**config.mk**
```make
export PLATFORM = ihp-sg13g2
export DESIGN_NAME = iob_skid_buf
export DESIGN_NICKNAME = d
export VERILOG_FILES = /design/src/rtl/iob_skid_buf_pkg.sv /design/src/rtl/iob_r.sv /design/src/rtl/iob_skid_buf.sv
export SDC_FILE = /design/constraint.sdc
export NUM_CORES = 1
export LEC_CHECK = 0
export BUFFER_PORTS_ARGS = -buffer_cell sg13g2_buf_2
export CAP_MARGIN = 40
export CORE_UTILIZATION = 59
export CTS_BUF_LIST = sg13g2_buf_16
export CTS_CLUSTER_DIAMETER = 40
export DETAILED_ROUTE_END_ITERATION = 10
export HOLD_SLACK_MARGIN = 0.15
export PLACE_DENSITY = 0.95
export SLEW_MARGIN = 20
export SYNTH_ARGS = -nofsm -noshare
export SYNTH_HDL_FRONTEND = slang
export SYNTH_SLANG_ARGS = --single-unit
```
**constraint.sdc**
```tcl
create_clock -name clk_i -period 2.36 [get_ports clk_i]
set_clock_uncertainty 0.1 [all_clocks]
set_input_delay 0.236 -clock clk_i [delete_from_list [all_inputs] [get_ports clk_i]]
set_output_delay 0.236 -clock clk_i [all_outputs]
set_load 0.005 [all_outputs]
```
**src/rtl/iob_skid_buf_pkg.sv**
```systemverilog
// Shared encodings for the two-entry skid buffer: FSM state codes and occupancy width.
package iob_skid_buf_pkg;

  localparam int ST_W    = 2;
  localparam int LEVEL_W = 2;

  localparam logic [ST_W-1:0] ST_EMPTY = 2'd0;
  localparam logic [ST_W-1:0] ST_BUSY  = 2'd1;
  localparam logic [ST_W-1:0] ST_FULL  = 2'd2;

endpackage

```
**src/rtl/iob_r.sv**
```systemverilog
// Enabled data register with a parameterised reset value.
// Latency one cycle from en_i to data_o; no handshake, holds while en_i is low.
module iob_r #(
  parameter int                DATA_W  = 32,
  parameter logic [DATA_W-1:0] RST_VAL = '0
) (
  input  logic              clk_i,
  input  logic              arst_i,
  input  logic              en_i,
  input  logic [DATA_W-1:0] data_i,
  output logic [DATA_W-1:0] data_o
);

  always_ff @(posedge clk_i or posedge arst_i) begin
    if (arst_i) begin
      data_o <= RST_VAL;
    end else if (en_i) begin
      data_o <= data_i;
    end
  end

endmodule

```
**src/rtl/iob_skid_buf.sv**
```systemverilog
// Two-entry elastic stage with fully registered s_ready_o/m_valid_o/m_data_o.
// Latency one cycle; absorbs one beat of back-pressure and drops s_ready_o only when both entries are held.
module iob_skid_buf
  import iob_skid_buf_pkg::*;
#(
  parameter int                DATA_W  = 32,
  parameter logic [DATA_W-1:0] RST_VAL = '0
) (
  input  logic               clk_i,
  input  logic               arst_i,
  input  logic               rst_i,
  input  logic               s_valid_i,
  input  logic [DATA_W-1:0]  s_data_i,
  output logic               s_ready_o,
  output logic               m_valid_o,
  output logic [DATA_W-1:0]  m_data_o,
  input  logic               m_ready_i,
  output logic [LEVEL_W-1:0] level_o
);

  logic [ST_W-1:0]   state_q;
  logic [ST_W-1:0]   state_d;
  logic              in_xfer;
  logic              out_xfer;
  logic              main_en;
  logic              main_sel_skid;
  logic              skid_en;
  logic              main_ld;
  logic              skid_ld;
  logic [DATA_W-1:0] main_d;
  logic [DATA_W-1:0] skid_d;
  logic [DATA_W-1:0] skid_q;

  assign in_xfer  = s_valid_i & s_ready_o;
  assign out_xfer = m_valid_o & m_ready_i;

  always_comb begin
    state_d       = state_q;
    main_en       = 1'b0;
    main_sel_skid = 1'b0;
    skid_en       = 1'b0;
    case (state_q)
      ST_EMPTY: begin
        if (in_xfer) begin
          main_en = 1'b1;
          state_d = ST_BUSY;
        end
      end
      ST_BUSY: begin
        case ({in_xfer, out_xfer})
          2'b11: main_en = 1'b1;
          2'b10: begin
            skid_en = 1'b1;
            state_d = ST_FULL;
          end
          2'b01: state_d = ST_EMPTY;
          default: state_d = ST_BUSY;
        endcase
      end
      ST_FULL: begin
        if (out_xfer) begin
          main_en       = 1'b1;
          main_sel_skid = 1'b1;
          state_d       = ST_BUSY;
        end
      end
      default: state_d = ST_EMPTY;
    endcase
  end

  always_ff @(posedge clk_i or posedge arst_i) begin
    if (arst_i) begin
      state_q <= ST_EMPTY;
    end else if (rst_i) begin
      state_q <= ST_EMPTY;
    end else begin
      state_q <= state_d;
    end
  end

  // Flush wins over any handshake by forcing both registers to their reset value.
  assign main_ld = rst_i | main_en;
  assign skid_ld = rst_i | skid_en;
  assign main_d  = rst_i ? RST_VAL : (main_sel_skid ? skid_q : s_data_i);
  assign skid_d  = rst_i ? RST_VAL : s_data_i;

  iob_r #(.DATA_W(DATA_W), .RST_VAL(RST_VAL)) u_main_r (
    .clk_i  (clk_i),
    .arst_i (arst_i),
    .en_i   (main_ld),
    .data_i (main_d),
    .data_o (m_data_o)
  );

  iob_r #(.DATA_W(DATA_W), .RST_VAL(RST_VAL)) u_skid_r (
    .clk_i  (clk_i),
    .arst_i (arst_i),
    .en_i   (skid_ld),
    .data_i (skid_d),
    .data_o (skid_q)
  );

  assign s_ready_o = (state_q == ST_EMPTY) || (state_q == ST_BUSY);
  assign m_valid_o = (state_q == ST_BUSY) || (state_q == ST_FULL);
  assign level_o   = (state_q == ST_FULL) ? LEVEL_W'(2) :
                     (state_q == ST_BUSY) ? LEVEL_W'(1) : LEVEL_W'(0);

endmodule
```
Word level (Yosys, flattened, before mapping)

Index checks and enable logic that the tools add are counted.

Add/subtract/negate cells: 0
Multiply operators: 0
Divide/modulo/power cells: 0
Order comparisons: 0
Eq/ne operators: 8
Shift operators: 0
Mux-type cells: 17
Bitwise operators: 4
Reduce and logical (&&, ||, !) cells: 4

Operators by type and width:

| kind                                                 | count |
|---|---|
| 2-to-1 mux 32 bit                                    | 3 |
| case mux 2 bit (3 select lines)                      | 2 |
| != test 3 bit (second input constant)                | 3 |
| 2-to-1 mux 2 bit                                     | 4 |
| 2-to-1 mux 1 bit                                     | 7 |
| equality test 2 bit (second input constant)          | 3 |
| equality test 2 x 1 -> 1 bit (second input constant) | 2 |
| case mux 1 bit (3 select lines)                      | 1 |
| AND reduction 3 bit                                  | 1 |
| AND 1 bit                                            | 2 |
| zero test 2 bit                                      | 1 |
| logical OR 1 bit                                     | 2 |
| OR 1 bit                                             | 2 |

Register bits: 66
Bits in latches: 0
RAM bits: 0
Memory bits (read-only): 0
Input port bits: 37
Output and inout port bits: 36
Memories kept: 0

Longest topological paths before layout

Gate-level depths: netlist of the first run.

Depth in word-level cells: 7
Mapped depth: 6

Cells and area by module

Synthesis of the first run repeated with hierarchy kept, for this count alone.

Cells, all modules: 306
Area total of the unflattened synthesis: 6,477.4 µm²

Modules (own cells, without submodules):

| module       | instances | cells an instance | area an instance (µm²) | seq. area each (µm²) |
|---|---|---|---|---|
| iob_r        | 2         | 69                | 2,338.8                | 1,567.6 |
| iob_skid_buf | 1         | 168               | 1,799.8                | 98.0 |

Worst setup path before layout of the first run

Ideal clock, no wire load.

Kind: register -> register
Start: register state_q[1]
End: register u_main_r.data_o[0]
Setup time: 0.127 ns
Arrival: 0.889 ns
Required time: 2.133 ns
Slack: 1.244 ns
Cell stages (with the launch flop): 7
Clock period less this slack: 1.116 ns
Path through: dfrbpq_1 -> mux2_1 -> a221oi_1 -> buf_8 -> buf_16 -> nand2_2 -> o21ai_1

Longest elaborated chain between the ends: 7

Ends and longest elaborated chain:

| item                                                                        | RTL line                                                     | text |
|---|---|---|
| start, declared                                                             | iob_skid_buf.sv:21                                           | `logic [ST_W-1:0] state_q;` |
| start signal, assigned                                                      | iob_skid_buf.sv:77                                           | `state_q <= state_d;` |
| equality test 2 x 1 -> 1 bit, or another cell as far along                  | iob_skid_buf.sv:42, iob_skid_buf.sv:103, iob_skid_buf.sv:104 |  |
| logical OR 1 bit, on equally long branches                                  | iob_skid_buf.sv:104, iob_skid_buf.sv:103                     |  |
| AND 1 bit, on equally long branches                                         | iob_skid_buf.sv:35, iob_skid_buf.sv:34                       |  |
| equality test 2 bit / 2-to-1 mux 1 bit (equally long branches)              | iob_skid_buf.sv:50, iob_skid_buf.sv:61                       |  |
| 2-to-1 mux 1 bit, on equally long branches                                  | iob_skid_buf.sv:50, iob_skid_buf.sv:42                       |  |
| case mux 1 bit (3 select lines) / 2-to-1 mux 32 bit (equally long branches) | iob_skid_buf.sv:42, iob_skid_buf.sv:84                       |  |
| OR 1 bit / 2-to-1 mux 32 bit (equally long branches)                        | iob_skid_buf.sv:82, iob_skid_buf.sv:84                       |  |
| end signal, assigned                                                        | iob_r.sv:18                                                  | `data_o <= data_i;` |
| end, declared                                                               | iob_r.sv:11                                                  | `output logic [DATA_W-1:0] data_o` |

Several ways; a longest one is shown, not always the timed one.
A chain may end at the register's enable or synchronous reset.

Worst setup path after layout of the first run

Start: input m_ready_i
End: register u_main_r.data_o[15]

Longest elaborated chain between the ends: 5

Ends and longest elaborated chain:

| item                                                                        | RTL line                               | text |
|---|---|---|
| start, declared                                                             | iob_skid_buf.sv:17                     | `input logic m_ready_i,` |
| AND 1 bit *                                                                 | iob_skid_buf.sv:35                     | `assign out_xfer = m_valid_o & m_ready_i;` |
| equality test 2 bit / 2-to-1 mux 1 bit (equally long branches)              | iob_skid_buf.sv:50, iob_skid_buf.sv:61 |  |
| 2-to-1 mux 1 bit, on equally long branches                                  | iob_skid_buf.sv:50, iob_skid_buf.sv:42 |  |
| case mux 1 bit (3 select lines) / 2-to-1 mux 32 bit (equally long branches) | iob_skid_buf.sv:42, iob_skid_buf.sv:84 |  |
| OR 1 bit / 2-to-1 mux 32 bit (equally long branches)                        | iob_skid_buf.sv:82, iob_skid_buf.sv:84 |  |

Every way passes the cells marked *; elsewhere a longest branch is shown, timed or not.

==> results of run 1 <==
kinds of logic (layout without fill, tap and decap cells):
kind of cell | Yosys count | after routing
buf+inv | 57 | 212
compound gates | 69 | 69
flops | 66 | 66
simple gates | 75 | 75
mux | 33 | 33
sequential cells by signal, summed over array words and instances (netlist names):
register	flops
u_skid_r.data_o	32
state_q	2
u_main_r.data_o	32
synthesized netlist by cell type:
master     n
dfrbpq_1  66
inv_1     36
a22oi_1   33
mux2_1    33
o21ai_1   33
nand2b_1  32
nand2_2   28
buf_8      7
buf_1      6
nand2_1    5
buf_4      4
buf_16     3
nor2_1     3
a21oi_1    2
nor2b_1    2
a221oi_1   1
buf_2      1
nand2b_2   1
nand3b_1   1
nor3_1     1
nor4_2     1
or2_1      1
cell type report:
class                      count  area share
timing repair buffer         145      0.1919
sequential                    66      0.4144
inverter                      36     0.02512
clock inverter                14    0.009767
multi-input combinational    177      0.2600
clock buffer                  17     0.09884
through the flow:
step                      power, mW    util  cells
after floorplan               1.754       -    300
after global placement        1.817  0.6570    391
after detailed placement      1.827  0.6570    391
after CTS                     3.329  0.7990    455
after global routing          3.402  0.7990    455
final                         3.317  0.7990    455
path summary, 6_finish.rpt:
kind	from	to	slack [ns]	cells past startpoint
worst max register to register	state_q[1]	u_main_r.data_o[15]	0.74	6
max in group asynchronous	arst_i	u_main_r.data_o[17]	1.33	4
min in group asynchronous	arst_i	u_skid_r.data_o[23]	0.28	2
worst min-delay path	u_main_r.data_o[29]	u_main_r.data_o[29]	0.18	2
worst min register to register	u_main_r.data_o[29]	u_main_r.data_o[29]	0.18	2
worst max-delay path	m_ready_i	u_main_r.data_o[15]	0.53	8
worst max-delay path, stage by stage:
cell           delay [ns]
dlygate4sd3_1        0.36
buf_2                0.11
mux2_1               0.14
a221oi_1             0.38
buf_2                0.23
buf_1                0.19
nand2_1              0.10
o21ai_1              0.05
report_power, final:
part | switching [mW] | internal (mW)
registers | 0.0271 | 1.59
clock network | 0.408 | 1.05
logic | 0.110 | 0.126
per-layer routing:
layer	up-vias	wire, um	track usage
Metal5	-	0	0
Metal4	0	157	0
Metal3	45	4479	0.1285
Metal2	1186	6751	0.2455
Metal1	1357	-	-
timing repair:
| action | CTS | global route |
|---|---|---|
| resized for setup | 0 | 0 |
| hold buffers | 33 | 0 |
| endpoints found under the hold margin | 33 | 0 |
==> summary.md, run 1 <==
| Metric | Value |
|---|---|
| Clk slew on worst S/H paths | 0.02 ns |
| Initial antenna violation count | 0 |
| Cell row count | 26 |
| Final hold slack | 0.1806 ns |
| Max Cap Viol | 0 |
| H-tree depth | 4 |
| Vias in the first global route | ~2.7k |
| First-pass detailed-route iteration total | 4 |
| Die X | 134.7 um |
| WP data arrival | 1.80 ns |
| Most frequent cells in the layout | buf_2, dfrbpq_1, inv_1 |
| CTS max path bufs | 2 |
| Hold Vio Cnt, Final | 0 |
| Setup violations, final | 0 |
| TAP cells | 0 |
| GPL Wtd Cong | 0.5073 |
| Placed inst area | 0.006416 sq mm |
| Mean post-synth cell area | 19.57 sq um |
| DR vias | 2588 |
| Cells after Synth | 300 |
| Setup Buffers After CTS | 0 |
| Sequential-to-total area share from yosys stat | 0.5510 |
| Setup tns final | 0 ns |
| Pwr Density | ~430 mW/mm^2 |
| Max-fanout violation count | 1 |
| Relative slew slack | 0.8184 |
| Worst Setup Start Kind | input pin |
| Peak supply drop | 4.230 mV |
| Main combinational cell family by area after synthesis | simple AND/OR/NAND/NOR gates |
| Worst Tran Pin Value | between 0.4 and 0.5 ns |
| Clock latency at the later pin of the worst-skew pair | approximately 0.21 ns |
| Ratio of cells with drive above 1 in the final layout | 0.2791 |
| Starting Density | 0.6011 |
| DR WL/cell | around 25 um |
| Commonest non-fill, non-tap cell in the layout | buf_2 |
| Mux share of post-synthesis cell area | 0.1020 |
| FF+latch area | 0.003233 sq mm |
| Critical path type | in -> reg |
| Final worst setup slack | 0.5316 ns |
| Largest net degree at the start of global routing | 17 |
| Final ANT Viol Nets | 0 |
| Post-Syn Area | approximately 0.0059 sq mm |
| Multi-input logic area | 0.002029 sq mm |
| Core Region | between 0.009 and 0.01 sq mm |
| Clock Sink Count | 66 |
| Post-Syn Nets | 337 |
| DP Wirelength | 8.135 mm |
| Xor and xnor area share after synthesis | 0 |
| Simple-gate share of the synthesized area | 0.1258 |
| Flops & latches, synth | 66 |
| Worst setup EP type | flop |
| RSZ-0062 raised after global routing | false |
| GRT Total Usage | 0.08999 |
| IO Port Bufs | 72 |
| Max Slew Vio Count | 0 |
| Status | finished, violations left |
| Vias per cell | 5.688 |
| Synth area leader | dfrbpq_1 |
| Distinct cell type count after synthesis | 22 |
| Fmax | 0.5469 GHz |
| Layout Area Growth over Synthesis | 32.92% |
| CP max FO | 8 |
| Place WS | 0.7083 ns |
| # IOs | 73 |
| DR DRC count | 0 |
| Die Footprint | 0.01815 sq mm |
| Worst hold-check path type | reg -> reg |
| Failing checks | fanout limit |
| Nets | 480 |
| Critical Path RT | 2.33 ns |
| Total grt overflow | 0 |
| First-pass GRT wire length | ~18 mm |
| Main area contributors after synthesis | dfrbpq_1, mux2_1, a22oi_1, nand2_2, o21ai_1 |
| Fillers | 352 |
| Root Driver | buf_16 |
| Routed WL | 11.39 mm |
| Syn. warnings | 1 |
| Pleak | 199.4 nW |
| Final worst-path cycle share | 0.7748 |
| CTS buffer count | 17 |
| Die height | 134.7 um |
| Synth top area share | 0.5510 |
| Ant diodes | 0 |
| Final min period | ~1.8 ns |
| Design area | 0.007802 sq mm |
| Starting DRT DRC Count | 163 |
| Post-synthesis compound-gate area fraction | 0.1176 |
| CTS tree | built |
Power figures use the tool's default switching activity.
==> run 2, diff against run 1 <==
--- a/config.mk
+++ b/config.mk
@@ -5,14 +5,15 @@
 export SDC_FILE = /design/constraint.sdc
 export NUM_CORES = 1
 export LEC_CHECK = 0
+export ABC_AREA = 1
 export BUFFER_PORTS_ARGS = -buffer_cell sg13g2_buf_2
 export CAP_MARGIN = 40
-export CORE_UTILIZATION = 59
+export CORE_UTILIZATION = 56
 export CTS_BUF_LIST = sg13g2_buf_16
 export CTS_CLUSTER_DIAMETER = 40
 export DETAILED_ROUTE_END_ITERATION = 10
 export HOLD_SLACK_MARGIN = 0.15
-export PLACE_DENSITY = 0.95
+export PLACE_DENSITY = 0.92
 export SLEW_MARGIN = 20
 export SYNTH_ARGS = -nofsm -noshare
 export SYNTH_HDL_FRONTEND = slang
==> constraint.sdc (replaced) <==
create_clock -name clk_i -period 1.79 [get_ports clk_i]
set_clock_uncertainty 0.1 [all_clocks]
set_input_delay 0.179 -clock clk_i [delete_from_list [all_inputs] [get_ports clk_i]]
set_output_delay 0.179 -clock clk_i [all_outputs]
set_load 0.005 [all_outputs]
==> summary.md, run 2 <==
| Metric | Value |
|---|---|
| Final min period | 1.584 ns |
| R2r endpoint | u_main_r.data_o[26] |
| TAP cells | 0 (unchanged) |
| Layout Area Growth over Synthesis | 35.12% |
| Relative slew slack | 0.8489 (+0.03053) |
| Fillers | 420 (+19%) |
| Clk pwr share | 0.434 (-0.007) |
| Xor and xnor area share after synthesis | 0 (unchanged) |
| Vias per cell | 5.969 (+4.9%) |
| GR Util Metal3 | 0.1475 (+0.01900) |
| Synth top area share | 0.5241 (-0.02685) |
| H-tree depth | 4 (unchanged) |
| Routed WL | 14.78 mm (+30%) |
| Worst Tran Pin Value | 0.3789 ns (-0.07656 ns) |
| Starting DRT DRC Count | 277 (+70%) |
| Worst Setup Start Kind | input pin |
| Main combinational cell family by area after synthesis | simple AND/OR/NAND/NOR gates |
| Clk slew on worst S/H paths | 0.02 ns (about the same) |
| Total grt overflow | 0 (unchanged) |
| Worst R2R Path Depth | 9 (+3) |
| Post-Syn Area | 0.006169 sq mm (+5.1%) |
| # IOs | 73 (unchanged) |
| Pleak | 221.1 nW (+11%) |
| Cells after Synth | 415 (+38%) |
| RSZ-0062 raised after global routing | false |
| Clock latency at the later pin of the worst-skew pair | 0.21 ns (about the same) |
| Peak supply drop | 5.966 mV (+41%) |
| CTS buffer count | 17 (unchanged) |
| Place WS | 0.3771 ns (-0.3312 ns) |
| Post-Syn Nets | 452 (+34%) |
| Int Power | 3.680 mW (+33%) |
| Core Region | 0.01068 sq mm (+9.4%) |
| Initial antenna violation count | 0 (unchanged) |
| Fmax | 0.6314 GHz |
| First-pass detailed-route iteration total | 4 (unchanged) |
| Layer with the highest usage | Metal2 |
| Crit path to | state_q[1] |
| DR vias | 3444 (+33%) |
| Largest net degree at the start of global routing | 17 (unchanged) |
| Root Driver | buf_16 |
| GPL Wtd Cong | 0.5074 (about the same) |
| CP max FO | 8 (unchanged) |
| Routed Metal2 length | 8.025 mm (+19%) |
| Pwr Density | 538.0 mW/mm^2 (+27%) |
| DP Wirelength | 10.15 mm (+25%) |
| Most frequent cell after synthesis | nand2_1 |
| Worst path max stage delay | 0.39 ns (about the same) |
| Switching share of power | 0.1794 (+0.01482) |
| Setup violations, final | 0 (unchanged) |
| List of most frequent post-synthesis cells | nand2_1, nand3_1, dfrbpq_1, inv_1 |
| Share of power burned in registers | 0.481 (-0.006) |
| WL Metal4 | 799 um (+410%) |
| Cts repair resizes | 0 (unchanged) |
| Die height | 140.0 um (+3.9%) |
| Starting Density | 0.5776 (-0.02344) |
| Top FF cell, synth | dfrbpq_1 |
| Crit path top cell by count | dlygate4sd3_1 |
| Final worst setup slack | 0.2061 ns (-0.3254 ns) |
| Flops & latches, synth | 66 (unchanged) |
| Synth area leader | dfrbpq_1 |
| Max Cap Viol | 0 (unchanged) |
| Metal4 layer usage reported by global route | 0.004041 (+0.004041) |
| Post-synthesis compound-gate area fraction | 0.04853 (-0.06906) |
| Worst Setup SP | rst_i |
| Cell row count | 27 (+3.8%) |
| WP data arrival | 1.58 ns (-0.22 ns) |
| Max Slew Vio Count | 0 (unchanged) |
| Worst setup EP type | flop |
| Mean post-synth cell area | 14.86 sq um (-24%) |
| Slowest CP cell | dlygate4sd3_1 |
| Metal3 WL | 5.927 mm (+32%) |
| IO Port Bufs | 72 (unchanged) |
| Distinct cell type count after synthesis | 16 (-27%) |
| R2r startpoint | state_q[1] |
| Final ANT Viol Nets | 0 (unchanged) |
| Setup tns final | 0 ns (unchanged) |
| Status | finished, violations left |
| Final worst-path cycle share | 0.8848 |
| Failing checks | fanout limit |
| CTS max path bufs | 2 (unchanged) |
| GRT Total Usage | 0.1059 (+0.01589) |
| DR WL/cell | 25.61 um (+2.3%) |
| CTS tree | built |
| Nets | 602 (+25%) |
| DR DRC count | 0 (unchanged) |
| Commonest non-fill, non-tap cell in the layout | nand2_1 |
| Critical path type | in -> reg |
| Metal2 Use GR | 0.2900 (+0.04449) |
| Most frequent cells in the layout | nand2_1, nand3_1, buf_2 |
| Vias in the first global route | 3446 (+29%) |
| Largest registers | u_main_r.data_o x32, u_skid_r.data_o x32, state_q x2 |
| First-pass GRT wire length | 23.16 mm (+31%) |
| Sw power | 804.5 uW (+47%) |
| Mux share of post-synthesis cell area | 0 (-0.1020) |
| Clock Sink Count | 66 (unchanged) |
| Syn. warnings | 1 (unchanged) |
| Comb pwr share | 0.085 (+0.014) |
| Main area contributors after synthesis | dfrbpq_1, nand3_1, nand2_1, nand2_2, o21ai_1 |
| Ratio of cells with drive above 1 in the final layout | 0.2270 (-0.05208) |
| Die X | 140.0 um (+3.9%) |
| Sequential-to-total area share from yosys stat | 0.5241 (-0.02685) |
| Critical Path RT | 1.78 ns (-0.55 ns) |
| Max-fanout violation count | 1 (unchanged) |
| Worst hold-check path type | in -> reg |
| Hold Vio Cnt, Final | 0 (unchanged) |
| R2r setup slk | 0.29 ns (-0.45 ns) |
| Die Footprint | 0.01959 sq mm (+7.9%) |
| Simple-gate share of the synthesized area | 0.3453 (+0.2195) |
| Ant diodes | 0 (unchanged) |
| Worst path cell trace | dlygate4sd3_1 -> buf_2 -> inv_1 -> buf_1 -> nand4_1 -> o21ai_1 -> dlygate4sd3_1 |
## run 2: changes by cell type after synthesis, sizes merged, moves of 7 or more
cell,previous run,this run
nand3,0,98
a22oi,33,0
buf,21,29
mux2,33,0
nand2,33,137
nor2,3,10
nand2b,33,0
## run 2: cell families (layout without fill, tap and decap cells)
kind of cell / count (synthesis) / in the layout
compound gates: 33 / 33
buf+inv: 67 / 229
flops: 66 / 66
simple gates: 249 / 249
## run 2: what timing repair did
item / CTS / global route
hold endpoints to repair: 60 / 0
endpoints found under the setup margin: 0 / 0
hold buffers: 34 / 0
setup buffers: 0 / 0
## run 2: worst min-delay path by stage
stage | start | endpoint | cells past startpoint | slack, ns
4_1_cts | arst_i | u_main_r.data_o[3] | 2 | 0.16
3_5_place_dp | u_main_r.data_o[14] | u_main_r.data_o[14] | 2 | 0.19
6_report | s_valid_i | state_q[0] | 5 | 0.17
2_1_floorplan | rst_i | state_q[1] | 1 | 0.16
3_3_place_gp | u_skid_r.data_o[31] | u_skid_r.data_o[31] | 2 | 0.19
5_1_grt | m_ready_i | state_q[0] | 3 | 0.17
## run 2: final cells by class
type	count	area [sq um]	share of cell area
multi-input combinational	282	2429	0.2915
clock buffer	17	771.1	0.09251
inverter	38	214.1	0.02569
timing repair buffer	160	1611	0.1933
clock inverter	14	76.20	0.009142
sequential	66	3233	0.3879
## run 2: critical path: cells and delay by family
kind	cells	cell delay, ns
buffers and inverters	5	1.18
AND/OR/NAND/NOR	1	0.15
AO/OA/AOI/OAI	1	0.06
## run 2: through the flow
stage / hold slack, ns / instances / cell area (sq um) / util / total power, mW
after floorplan: 0.1606 / 415 / 6169 / - / 2.334
after global placement: 0.1868 / 512 / 6933 / 0.6492 / 2.483
after detailed placement: 0.1907 / 512 / 6933 / 0.6492 / 2.497
after CTS: 0.1552 / 577 / 8335 / 0.7805 / 4.485
after global routing: 0.1681 / 577 / 8335 / 0.7805 / 4.607
final: 0.1679 / 577 / 8335 / 0.7805 / 4.485
## run 2: layer usage
layer,part of all wire,vias up
Metal5,0.0016,-
Metal4,0.054,4
Metal3,0.40,140
Metal2,0.54,1595
Metal1,-,1705
## run 2: power groups by stage
stage          Clock (mW)  Sequential (mW)  Combinational, mW
2_1_floorplan           0             2.17              0.167
3_3_place_gp            0             2.17              0.314
3_5_place_dp            0             2.17              0.325
4_1_cts              1.95             2.16              0.375
5_1_grt              2.02             2.17              0.418
6_report             1.94             2.16              0.381
==> run 3, diff against run 2 <==
--- a/config.mk
+++ b/config.mk
@@ -13,7 +13,9 @@
 export CTS_CLUSTER_DIAMETER = 40
 export DETAILED_ROUTE_END_ITERATION = 10
 export HOLD_SLACK_MARGIN = 0.15
+export MAX_ROUTING_LAYER = Metal4
 export PLACE_DENSITY = 0.92
+export REMOVE_ABC_BUFFERS = 1
 export SLEW_MARGIN = 20
 export SYNTH_ARGS = -nofsm -noshare
 export SYNTH_HDL_FRONTEND = slang
==> summary.md, run 3 (synthesis gave the netlist of run 2 again) <==
| Metric | Value |
|---|---|
| First-pass GRT wire length | 23.83 mm (+2.9%) |
| GR Util Metal3 | 0.1482 (+0.0007231) |
| R2r endpoint | u_skid_r.data_o[14] |
| Ant diodes | 0 (unchanged) |
| Max-fanout violation count | 1 (unchanged) |
| DR DRC count | 0 (unchanged) |
| Post-layout utilization of the core | 0.7807 (about the same) |
| Nets | 602 (unchanged) |
| Pwr Total | 4.493 mW (+0.18%) |
| CTS tree | built |
| Clk pwr share | 0.434 (about the same) |
| TAP cells | 0 (unchanged) |
| DR WL/cell | 26.01 um (+1.6%) |
| Clock Sink Count | 66 (unchanged) |
| Ratio of cells with drive above 1 in the final layout | 0.2253 (-0.001733) |
| Die Footprint | 0.01959 sq mm (unchanged) |
| Relative slew slack | 0.8865 (+0.03766) |
| Hold Path Sink | u_skid_r.data_o[31] |
| Fmax | 0.5774 GHz (-8.5%) |
| Total grt overflow | 0 (unchanged) |
| H-tree depth | 4 (unchanged) |
| WP data arrival | 1.70 ns (+0.12 ns) |
| Die X | 140.0 um (unchanged) |
| Sw power | 811.5 uW (+0.87%) |
| Cts repair resizes | 0 (unchanged) |
| Most frequent cells in the layout | nand2_1, nand3_1, buf_2 |
| Worst Setup Start Kind | input pin |
| Status | finished, violations left |
| Pleak | 228.7 nW (+3.4%) |
| Setup tns final | 0 ns (unchanged) |
| R2r setup slk | 0.21 ns (-0.08 ns) |
| Largest registers | u_main_r.data_o x32, u_skid_r.data_o x32, state_q x2 |
| Root Driver | buf_16 |
| Comb pwr share | 0.085 (about the same) |
| Metal2 Use GR | 0.3000 (+0.009983) |
| R2r startpoint | state_q[1] |
| CTS buffer count | 17 (unchanged) |
| Clk slew on worst S/H paths | 0.02 ns (about the same) |
| Worst hold-check path type | reg -> reg |
| Multi-input logic area | 0.002429 sq mm (unchanged) |
| Layer with the highest usage | Metal2 |
| Placed inst area | 0.006918 sq mm (-0.21%) |
| Design area | 0.008337 sq mm (about the same) |
| Max Slew Vio Count | 0 (unchanged) |
| Metal4 layer usage reported by global route | 0.005467 (+0.001426) |
| Core Region | 0.01068 sq mm (unchanged) |
| Pwr Density | 538.9 mW/mm^2 (+0.15%) |
| Final worst-path cycle share | 0.9675 (+0.08269) |
| # hold bufs at CTS | 34 (unchanged) |
| Critical Path RT | 1.76 ns (-0.02 ns) |
| Worst Tran Pin Value | 0.2845 ns (-0.09443 ns) |
| Final min period | 1.732 ns (+0.1480 ns) |
| Setup Buffers After CTS | 0 (unchanged) |
| Layout Area Growth over Synthesis | 35.15% (about the same) |
| Routed WL | 15.01 mm (+1.6%) |
| Vias in the first global route | 3524 (+2.3%) |
| Setup violations, final | 0 (unchanged) |
| Starting DRT DRC Count | 385 (+39%) |
| Final worst setup slack | 0.05813 ns (-0.1480 ns) |
| RSZ-0062 raised after global routing | false |
| Initial antenna violation count | 0 (unchanged) |
| Hold Vio Cnt, Final | 0 (unchanged) |
| DR vias | 3540 (+2.8%) |
| Cell row count | 27 (unchanged) |
| # IOs | 73 (unchanged) |
| DP Wirelength | 9.952 mm (-1.9%) |
| GRT Total Usage | 0.1509 (+0.04506) |
| Max Cap Viol | 0 (unchanged) |
| CP max FO | 8 (unchanged) |
| Fillers | 384 (-8.6%) |
| Critical path type | in -> reg |
| Vias per cell | 6.135 (+2.8%) |
| Peak supply drop | 4.532 mV (-24%) |
| Switching share of power | 0.1806 (+0.001244) |
| IO Port Bufs | 72 (unchanged) |
| Place WS | 0.3485 ns (-0.02856 ns) |
| Int Power | 3.681 mW (about the same) |
| Commonest non-fill, non-tap cell in the layout | nand2_1 |
| Final hold slack | 0.2005 ns (+0.03268 ns) |
| Worst setup EP type | flop |
| Clock latency at the later pin of the worst-skew pair | 0.22 ns (about the same) |
| Largest net degree at the start of global routing | 17 (unchanged) |
| Final cell count without fillers | 577 (unchanged) |
| Final ANT Viol Nets | 0 (unchanged) |
| GPL Wtd Cong | 0.6074 (+20%) |
| Placed Cells | 511 (-0.20%) |
| Starting Density | 0.5776 (unchanged) |
| Share of power burned in registers | 0.481 (about the same) |
| Die height | 140.0 um (unchanged) |
| CTS max path bufs | 2 (unchanged) |
| Worst R2R Path Depth | 6 (-3) |
| Hold depth | 2 (-3) |
| Hold Path Origin | u_skid_r.data_o[31] |
| FF+latch area | 0.003233 sq mm (unchanged) |
| First-pass detailed-route iteration total | 4 (unchanged) |
| Failing checks | fanout limit |
run 3: cell types whose count changed in the layout (fill, tap and decap cells not counted):
cell           previous run  this run
buf_4                     1         0
dlygate4sd3_1            34        35
run 3: how the worst max path moves through the flow:
| stage | from | endpoint | slack [ns] | cells after the start |
|---|---|---|---|---|
| floorplan | arst_i | state_q[0] | 0.15 | 1 |
| global placement | s_valid_i | u_skid_r.data_o[18] | 0.43 | 8 |
| detailed placement | s_valid_i | u_skid_r.data_o[14] | 0.35 | 8 |
| CTS | m_ready_i | u_skid_r.data_o[14] | 0.18 | 8 |
| global route | s_valid_i | u_skid_r.data_o[14] | 0.02 | 9 |
| finish | s_valid_i | u_skid_r.data_o[14] | 0.06 | 9 |
run 3: cell type report:
class	instances	share of cell area
Clock inverter	14	0.009140
Inverter	38	0.02568
Clock buffer	17	0.09249
Sequential cell	66	0.3878
Multi-Input combinational cell	282	0.2914
Timing Repair Buffer	160	0.1935
run 3: layer usage:
metal | routed length [um] | share of wire | vias up
Metal4 | 988 | 0.066 | 0
Metal3 | 5971 | 0.40 | 174
Metal2 | 8050 | 0.54 | 1659
Metal1 | - | - | 1707
Metal5 | 0 | 0 | -
run 3: worst max-delay path, stage by stage:
cell           delay, ns
dlygate4sd3_1       0.35
buf_2               0.08
inv_1               0.04
nor2_2              0.09
nand3_1             0.23
nor2_2              0.27
buf_1               0.31
nand2_2             0.09
o21ai_1             0.06
run 3: power by group through the flow:
stage	Combinational, mW	Sequential [mW]	Clock (mW)
final	0.384	2.16	1.95
after CTS	0.377	2.16	1.95
after floorplan	0.142	2.17	0
after global routing	0.420	2.17	2.03
after detailed placement	0.322	2.17	0
after global placement	0.313	2.17	0
